`config.mk`:
```
export PLATFORM = ihp-sg13g2
export DESIGN_NAME = vga_hvsync_gen
export DESIGN_NICKNAME = d
export VERILOG_FILES = /design/src/rtl/vga_timing_pkg.sv /design/src/rtl/vga_axis_counter.sv /design/src/rtl/vga_hvsync_gen.sv
export SDC_FILE = /design/constraint.sdc
export NUM_CORES = 1
export LEC_CHECK = 0
export ABC_AREA = 1
export BUFFER_PORTS_ARGS = -buffer_cell sg13g2_buf_2
export CELL_PAD_IN_SITES_DETAIL_PLACEMENT = 0
export CELL_PAD_IN_SITES_GLOBAL_PLACEMENT = 1
export CORE_UTILIZATION = 39
export CTS_BUF_LIST = sg13g2_buf_4 sg13g2_buf_8
export CTS_CLUSTER_SIZE = 4
export DETAILED_ROUTE_END_ITERATION = 10
export PLACE_DENSITY_LB_ADDON = 0.1
export SYNTH_ARGS = -nofsm -noshare
export SYNTH_HDL_FRONTEND = slang
export SYNTH_HIERARCHICAL = 1
export SYNTH_SLANG_ARGS = --single-unit
```
`constraint.sdc`:
```
create_clock -name clk -period 1.4 [get_ports clk]
set_clock_uncertainty 0.1 [all_clocks]
set_input_delay 0.21 -clock clk [delete_from_list [all_inputs] [get_ports clk]]
set_output_delay 0.21 -clock clk [all_outputs]
set_load 0.005 [all_outputs]
```
`src/rtl/vga_timing_pkg.sv`:
```
// Shared VGA 640x480@60 raster constants and a small window-compare helper
// used by the axis counters.
package vga_timing_pkg;

    localparam int H_DISPLAY = 640;
    localparam int H_FRONT   = 16;
    localparam int H_SYNC    = 96;
    localparam int H_BACK    = 48;
    localparam int V_DISPLAY = 480;
    localparam int V_FRONT   = 10;
    localparam int V_SYNC    = 2;
    localparam int V_BACK    = 33;
    localparam logic SYNC_ACTIVE = 1'b0;

    localparam int H_TOTAL      = H_DISPLAY + H_FRONT + H_SYNC + H_BACK;
    localparam int V_TOTAL      = V_DISPLAY + V_FRONT + V_SYNC + V_BACK;
    localparam int H_SYNC_START = H_DISPLAY + H_FRONT;
    localparam int H_SYNC_END   = H_SYNC_START + H_SYNC - 1;
    localparam int V_SYNC_START = V_DISPLAY + V_FRONT;
    localparam int V_SYNC_END   = V_SYNC_START + V_SYNC - 1;

    function automatic logic in_window(input logic [9:0] value,
                                       input logic [9:0] lo,
                                       input logic [9:0] hi);
        return (value >= lo) && (value <= hi);
    endfunction

endpackage

```
`src/rtl/vga_axis_counter.sv`:
```
// One raster axis: wrapping position counter with a registered sync pulse
// computed from the next count so it lines up with the count it describes.
module vga_axis_counter
    import vga_timing_pkg::*;
#(
    parameter int   TOTAL      = H_TOTAL,
    parameter int   SYNC_START = H_SYNC_START,
    parameter int   SYNC_END   = H_SYNC_END,
    parameter int   DISPLAY    = H_DISPLAY,
    parameter logic SYNC_LEVEL = 1'b0
) (
    input  logic       clk,
    input  logic       reset,
    input  logic       en,
    output logic [9:0] count,
    output logic       wrap,
    output logic       sync,
    output logic       active
);

    localparam logic [9:0] LAST_W       = 10'(TOTAL - 1);
    localparam logic [9:0] SYNC_START_W = 10'(SYNC_START);
    localparam logic [9:0] SYNC_END_W   = 10'(SYNC_END);
    localparam logic [9:0] DISPLAY_W    = 10'(DISPLAY);

    logic [9:0] count_r;
    logic [9:0] count_next_s;
    logic       wrap_s;
    logic       sync_r;

    // Next count and end-of-axis flag.
    always_comb begin
        count_next_s = count_r;
        wrap_s       = 1'b0;
        if (en) begin
            if (count_r == LAST_W) begin
                count_next_s = 10'd0;
                wrap_s       = 1'b1;
            end else begin
                count_next_s = count_r + 10'd1;
            end
        end else begin
            count_next_s = count_r;
        end
    end

    // Count and sync state registers.
    always_ff @(posedge clk) begin
        if (reset) begin
            count_r <= 10'd0;
            sync_r  <= ~SYNC_LEVEL;
        end else begin
            count_r <= count_next_s;
            sync_r  <= in_window(count_next_s, SYNC_START_W, SYNC_END_W) ? SYNC_LEVEL : ~SYNC_LEVEL;
        end
    end

    assign count  = count_r;
    assign wrap   = wrap_s;
    assign sync   = sync_r;
    assign active = (count_r < DISPLAY_W);

endmodule

```
`src/rtl/vga_hvsync_gen.sv`:
```
// Free-running VGA raster timing generator: horizontal axis counts every
// pixel clock, vertical axis advances on each horizontal wrap.
module vga_hvsync_gen #(
    parameter int   H_DISPLAY   = vga_timing_pkg::H_DISPLAY,
    parameter int   H_FRONT     = vga_timing_pkg::H_FRONT,
    parameter int   H_SYNC      = vga_timing_pkg::H_SYNC,
    parameter int   H_BACK      = vga_timing_pkg::H_BACK,
    parameter int   V_DISPLAY   = vga_timing_pkg::V_DISPLAY,
    parameter int   V_FRONT     = vga_timing_pkg::V_FRONT,
    parameter int   V_SYNC      = vga_timing_pkg::V_SYNC,
    parameter int   V_BACK      = vga_timing_pkg::V_BACK,
    parameter logic SYNC_ACTIVE = vga_timing_pkg::SYNC_ACTIVE
) (
    input  logic       clk,
    input  logic       reset,
    output logic       hsync,
    output logic       vsync,
    output logic       display_on,
    output logic [9:0] hpos,
    output logic [9:0] vpos
);

    localparam int HT  = H_DISPLAY + H_FRONT + H_SYNC + H_BACK;
    localparam int VT  = V_DISPLAY + V_FRONT + V_SYNC + V_BACK;
    localparam int HSS = H_DISPLAY + H_FRONT;
    localparam int VSS = V_DISPLAY + V_FRONT;

    logic h_wrap_s;
    logic h_active_s;
    logic v_active_s;
    logic v_wrap_unused_s;

    vga_axis_counter #(
        .TOTAL      (HT),
        .SYNC_START (HSS),
        .SYNC_END   (HSS + H_SYNC - 1),
        .DISPLAY    (H_DISPLAY),
        .SYNC_LEVEL (SYNC_ACTIVE)
    ) u_h_axis (
        .clk    (clk),
        .reset  (reset),
        .en     (1'b1),
        .count  (hpos),
        .wrap   (h_wrap_s),
        .sync   (hsync),
        .active (h_active_s)
    );

    // Vertical axis steps on the same edge that the horizontal axis wraps.
    vga_axis_counter #(
        .TOTAL      (VT),
        .SYNC_START (VSS),
        .SYNC_END   (VSS + V_SYNC - 1),
        .DISPLAY    (V_DISPLAY),
        .SYNC_LEVEL (SYNC_ACTIVE)
    ) u_v_axis (
        .clk    (clk),
        .reset  (reset),
        .en     (h_wrap_s),
        .count  (vpos),
        .wrap   (v_wrap_unused_s),
        .sync   (vsync),
        .active (v_active_s)
    );

    assign display_on = h_active_s & v_active_s;

endmodule

```
==> impl_metrics.json, run 1 <==
{
  "required_ps": 1370,
  "outcome": "complete, but fails checks",
  "wl_mm": 4.73,
  "grt_pass1_vias": 1399,
  "maxSlewViolCount": 0,
  "syn_to_final_growth_pct": 42.7,
  "die_w_um": 112,
  "drt_first_pass_iters": 4,
  "dieHeight_um": 112,
  "clockBufferDepth": 2,
  "drv_cap": 0,
  "violations": "setup timing",
  "drv_fanout": 0,
  "core_area_mm2": 0.00548,
  "fin_crit_ps": 1530,
  "grt_max_degree": 9,
  "p_per_area_mw_per_mm2": 354,
  "cp-start-kind": "flop",
  "post-place-ws_ps": -128,
  "drc": 0,
  "p_int_uw": 991,
  "cts.sinks": 22,
  "root_buffer": "buf_4",
  "netSwitchingPower_uw": 168,
  "diodes": 0,
  "place_congestion": 0.468,
  "arrival_ps": 1500,
  "critPathKind": "reg -> reg",
  "ant_nets": 0,
  "drt_iter0_markers": 84,
  "hold_viol_final": 0,
  "seqPwrFrac_pct": 73.0,
  "taps": 0,
  "worst_pin_slew_ps": 189,
  "combPwrFrac_pct": 2.8,
  "grt_overflow": 0,
  "viasPerCell": 4.82,
  "dp_hpwl_mm": 3.38,
  "min_path_type": "in -> reg",
  "critPathMaxStageDelay_ps": 200,
  "clk_pin_slew_worst_paths_ps": 50,
  "swShare_pct": 14.5,
  "hold-worst-slack_ps": 63.1,
  "syn_inst": 173,
  "rows": 19,
  "pwr-share-clk_pct": 24.2,
  "cts_tree": "done",
  "crit_family": "simple AND/OR/NAND/NOR gates",
  "fin_ws_ps": -127,
  "rsz0062_at_grt": "yes",
  "numCtsBuffers": 5,
  "worstSetupEndpointType": "flop",
  "p_leak_uw": 0.150,
  "setup_tns_ps": -676,
  "start_util_pct": 41.9,
  "portBuffers": 24,
  "yosysWarnings": 5,
  "crit_top_cell": "nand3_1",
  "die_area_mm2": 0.0125,
  "fmax_ghz": 0.655,
  "cp_max_fo": 3,
  "finalSetupViolCount": 9,
  "fin_crit_sh_pct": 109,
  "nets": 281,
  "crit_buf_inv": 3,
  "antenna_found_initial": 0,
  "wl_per_cell_um": 16.9,
  "io_pins": 25,
  "synth_area_mm2": 0.00230,
  "htree_levels": 2,
  "syn_avg_cell_area_um2": 13.3,
  "crit_chain": "nand2_2 -> nor2_2 -> nand3_1 -> nor2_2 -> nand2_2 -> inv_4 -> nand3_1 -> buf_2 -> nor3_2 -> buf_1 -> nand3_1 -> nand3_1 -> nand3_1",
  "drive_gt1_share_pct": 28.0,
  "clk-insertion-delay-late_ps": 190,
  "slew_headroom_pct": 92.5,
  "ir_drop_uv": 4070,
  "vias": 1346,
  "critPathSlowestCell": "dfrbpq_2",
  "grt_use_total_pct": 5.69,
  "grt_first_pass_wirelength_mm": 7.92
}
per-layer routing:
metal	GRT usage (%)	vias up	wire (µm)
Metal5	0	-	0
Metal3	8.00	23	1740
Metal4	0.231	0	109
Metal2	15.5	574	2880
Metal1	-	749	-
final cells by class:
cell class,count,area (µm²)
Fill cell,312,2200
Multi-Input combinational cell,119,1110
Sequential cell,22,1080
Timing Repair Buffer,79,666
Tie cell,25,181
Inverter,27,158
Clock buffer,5,72.6
Clock inverter,2,10.9
through the flow:
step           instances  util, %  total power, µW  instance area (µm²)
2_1_floorplan        195        -              877                 2460
3_3_place_gp         248     52.4              886                 2870
3_5_place_dp         248     52.4              886                 2870
4_1_cts              277     58.1             1170                 3190
5_1_grt              279     59.8             1200                 3280
6_report             279     59.8             1160                 3280
power groups by stage:
stage                     Sequential (µW)  Combinational, µW  Clock, µW
after floorplan                       858               19.5          0
after global placement                856               29.2          0
after detailed placement              857               29.4          0
after CTS                             845               31.3        294
after global routing                  845               38.1        321
final                                 846               32.0        280
registers in the layout, summed over array words and instances, names as in the netlist:
| signal | count |
|---|---|
| u_v_axis/count | 10 |
| u_h_axis/count | 10 |
| u_v_axis/sync | 1 |
| u_h_axis/sync | 1 |
cells in the final DEF, fill, tap and decap left out:
| cell | n |
|---|---|
| nand2b_1 | 3 |
| nor4_1 | 1 |
| nor2_1 | 20 |
| nor2_2 | 9 |
| buf_4 | 5 |
| nor2b_1 | 1 |
| inv_4 | 1 |
| nor2b_2 | 2 |
| o21ai_1 | 2 |
| a21oi_2 | 2 |
| buf_8 | 2 |
| nand2_2 | 14 |
| buf_2 | 33 |
| nand2_1 | 27 |
| nand4_1 | 2 |
| nor3_1 | 9 |
| xnor2_1 | 1 |
| inv_2 | 3 |
| a21oi_1 | 2 |
| dfrbpq_1 | 21 |
| dfrbpq_2 | 1 |
| nand3_1 | 18 |
| nor3_2 | 6 |
| inv_1 | 25 |
| buf_1 | 44 |
| tiehi | 25 |
worst register-to-register path: cells and delay by family, from the launching register on:
family	cells	stage delay (ps)
buffers and inverters	3	260
AND/OR/NAND/NOR	10	840
flip-flops	1	200
repair_timing:
action	CTS	global route
endpoints found under the setup margin	9	14
pin swaps	14	18
endpoints found under the hold margin	0	0
resized for setup	15	20
hold buffers	0	0
setup buffers	27	17
worst paths after layout:
check	startpoint	end	slack (ps)	cells past startpoint
worst min register to register	u_v_axis/count[5]$_SDFF_PP0_	u_v_axis/count[5]$_SDFF_PP0_	240	2
worst min-delay path	reset	u_h_axis/count[0]$_SDFF_PP0_	60	2
worst max register to register	u_h_axis/count[0]$_SDFF_PP0_	u_v_axis/sync$_SDFF_PP1_	-130	13
worst max-delay path	u_h_axis/count[0]$_SDFF_PP0_	u_v_axis/sync$_SDFF_PP1_	-130	13
No activity file was read; power rests on OpenSTA's default activity.
==> run 2, diff against run 1 <==
--- a/config.mk
+++ b/config.mk
@@ -9,7 +9,7 @@
 export BUFFER_PORTS_ARGS = -buffer_cell sg13g2_buf_2
 export CELL_PAD_IN_SITES_DETAIL_PLACEMENT = 0
 export CELL_PAD_IN_SITES_GLOBAL_PLACEMENT = 1
-export CORE_UTILIZATION = 39
+export CORE_UTILIZATION = 47
 export CTS_BUF_LIST = sg13g2_buf_4 sg13g2_buf_8
 export CTS_CLUSTER_SIZE = 4
 export DETAILED_ROUTE_END_ITERATION = 10
==> constraint.sdc (replaced) <==
create_clock -name clk -period 1.9 [get_ports clk]
set_clock_uncertainty 0.1 [all_clocks]
set_input_delay 0.285 -clock clk [delete_from_list [all_inputs] [get_ports clk]]
set_output_delay 0.285 -clock clk [all_outputs]
set_load 0.005 [all_outputs]
==> impl_metrics.json, run 2 (synthesis results as in run 1) <==
{
  "numCtsBuffers": 5,
  "cts_tree": "done",
  "diodes": 0,
  "seq_area_mm2": 0.00108,
  "dieHeight_um": 105,
  "total_power_uw": 849,
  "crit_buf_inv": 2,
  "drt_first_pass_iters": 4,
  "fin_area_mm2": 0.00276,
  "swShare_pct": 14.3,
  "drc": 0,
  "critPathKind": "reg -> reg",
  "worst_pin_slew_ps": 237,
  "dr_wl_metal3_mm": 1.53,
  "htree_levels": 2,
  "rows": 18,
  "outcome": "completed",
  "required_ps": 1870,
  "finalSetupViolCount": 0,
  "viasPerCell": 4.96,
  "nFillCells": 295,
  "clockBufferDepth": 2,
  "portBuffers": 24,
  "start_util_pct": 48.5,
  "p_per_area_mw_per_mm2": 308,
  "placed_area_mm2": 0.00266,
  "root_buffer": "buf_4",
  "drv_fanout": 0,
  "setup_tns_ps": 0,
  "drv_cap": 0,
  "taps": 0,
  "p_int_uw": 727,
  "min_path_type": "in -> reg",
  "fin_util_pct": 58.2,
  "arrival_ps": 1620,
  "syn_to_final_growth_pct": 20.0,
  "multi_input_area_mm2": 0.00101,
  "critPathMaxStageDelay_ps": 220,
  "ant_nets": 0,
  "grt_first_pass_wirelength_mm": 6.38,
  "pwr-share-clk_pct": 24.4,
  "hold-worst-slack_ps": 160,
  "maxSlewViolCount": 0,
  "critPathSlowestCell": "dfrbpq_1",
  "hold_viol_final": 0,
  "cp_max_fo": 5,
  "final_common_cell": "nand2_1",
  "fmax_ghz": 0.604,
  "grt_pass1_vias": 1157,
  "worstSetupEndpointType": "flop",
  "ir_drop_uv": 1920,
  "wl_mm": 3.81,
  "p_leak_uw": 0.129,
  "rsz0062_at_grt": "no",
  "grt_max_degree": 9,
  "wl_metal2_mm": 2.24,
  "fin_crit_ps": 1660,
  "fin_crit_sh_pct": 87.2,
  "dp_hpwl_mm": 3.08,
  "slew_headroom_pct": 90.6,
  "grt_use_total_pct": 5.32,
  "wl_per_cell_um": 16.8,
  "place_congestion": 0.471,
  "cts.sinks": 22,
  "layout_common_cells": "36 x nand2_1, 27 x nor2_1, 25 x inv_1, 25 x tiehi, 24 x buf_2",
  "clk-insertion-delay-late_ps": 190,
  "core_area_mm2": 0.00474,
  "grt_overflow": 0,
  "cp-start-kind": "flop",
  "seqPwrFrac_pct": 73.5,
  "netSwitchingPower_uw": 122,
  "drt_iter0_markers": 50,
  "drive_gt1_share_pct": 19.8,
  "die_w_um": 105,
  "nets": 229,
  "vias": 1125,
  "metal4_length_um": 43,
  "combPwrFrac_pct": 2.1,
  "die_area_mm2": 0.0110,
  "io_pins": 25,
  "antenna_found_initial": 0,
  "crit_family": "simple AND/OR/NAND/NOR gates",
  "crit_chain": "nand2_2 -> nor2_1 -> nand3_1 -> nor2_1 -> nand2_1 -> inv_2 -> nand3_1 -> buf_4 -> nor3_2 -> nand2_1 -> nand2b_1 -> nand3_1 -> nor2_1",
  "clk_pin_slew_worst_paths_ps": 40
}
-- run 2: power by group through the flow --
stage	Sequential (µW)	Clock [µW]	Combinational [µW]
after floorplan	632	0	14.1
after global placement	632	0	17.8
after detailed placement	632	0	17.9
after CTS	624	215	17.9
after global routing	623	231	21.5
final	624	207	18.3
-- run 2: area by class of cell --
class,count,share of cell area [%]
clock buffer,5,2.63
clock inverter,2,0.395
inverter,27,5.60
multi-input combinational,119,36.7
sequential,22,39.1
tie,25,6.58
timing repair buffer,27,8.95
-- run 2: repair_timing --
item,4_1_cts,5_1_grt
resized for setup,0,1
setup buffers,0,1
hold buffers,0,0
setup endpoints to repair,0,3
endpoints found under the hold margin,0,0
-- run 2: worst reg2reg max path: stages, from the launching register on --
cell and delay [ps]:
dfrbpq_1 220, nand2_2 70, nor2_1 110, nand3_1 110, nor2_1 110, nand2_1 100
inv_2 70, nand3_1 90, buf_4 100, nor3_2 110, nand2_1 100, nand2b_1 60
nand3_1 110, nor2_1 80
-- run 2: layer usage --
layer / GRT usage, % / share of wire, %
Metal2: 13.9 / 59
Metal3: 8.12 / 40
Metal5: 0 / 0
Metal4: 0 / 1.1
-- run 2: per-stage QoR --
| stage | setup WS, ps | std cells |
|---|---|---|
| after floorplan | 433 | 195 |
| after CTS | 159 | 226 |
| after detailed placement | 185 | 219 |
| after global placement | 233 | 219 |
| after global routing | 6.82 | 227 |
| final | 244 | 227 |
-- run 2: worst paths after layout --
kind	start	endpoint	slack, ps	cells past startpoint
worst min register to register	u_h_axis/count[1]$_SDFF_PP0_	u_h_axis/count[1]$_SDFF_PP0_	240	2
worst min-delay path	reset	u_h_axis/count[0]$_SDFF_PP0_	160	2
worst max register to register	u_h_axis/count[0]$_SDFF_PP0_	u_v_axis/count[9]$_SDFF_PP0_	240	13
worst max-delay path	u_h_axis/count[0]$_SDFF_PP0_	u_v_axis/count[9]$_SDFF_PP0_	240	13
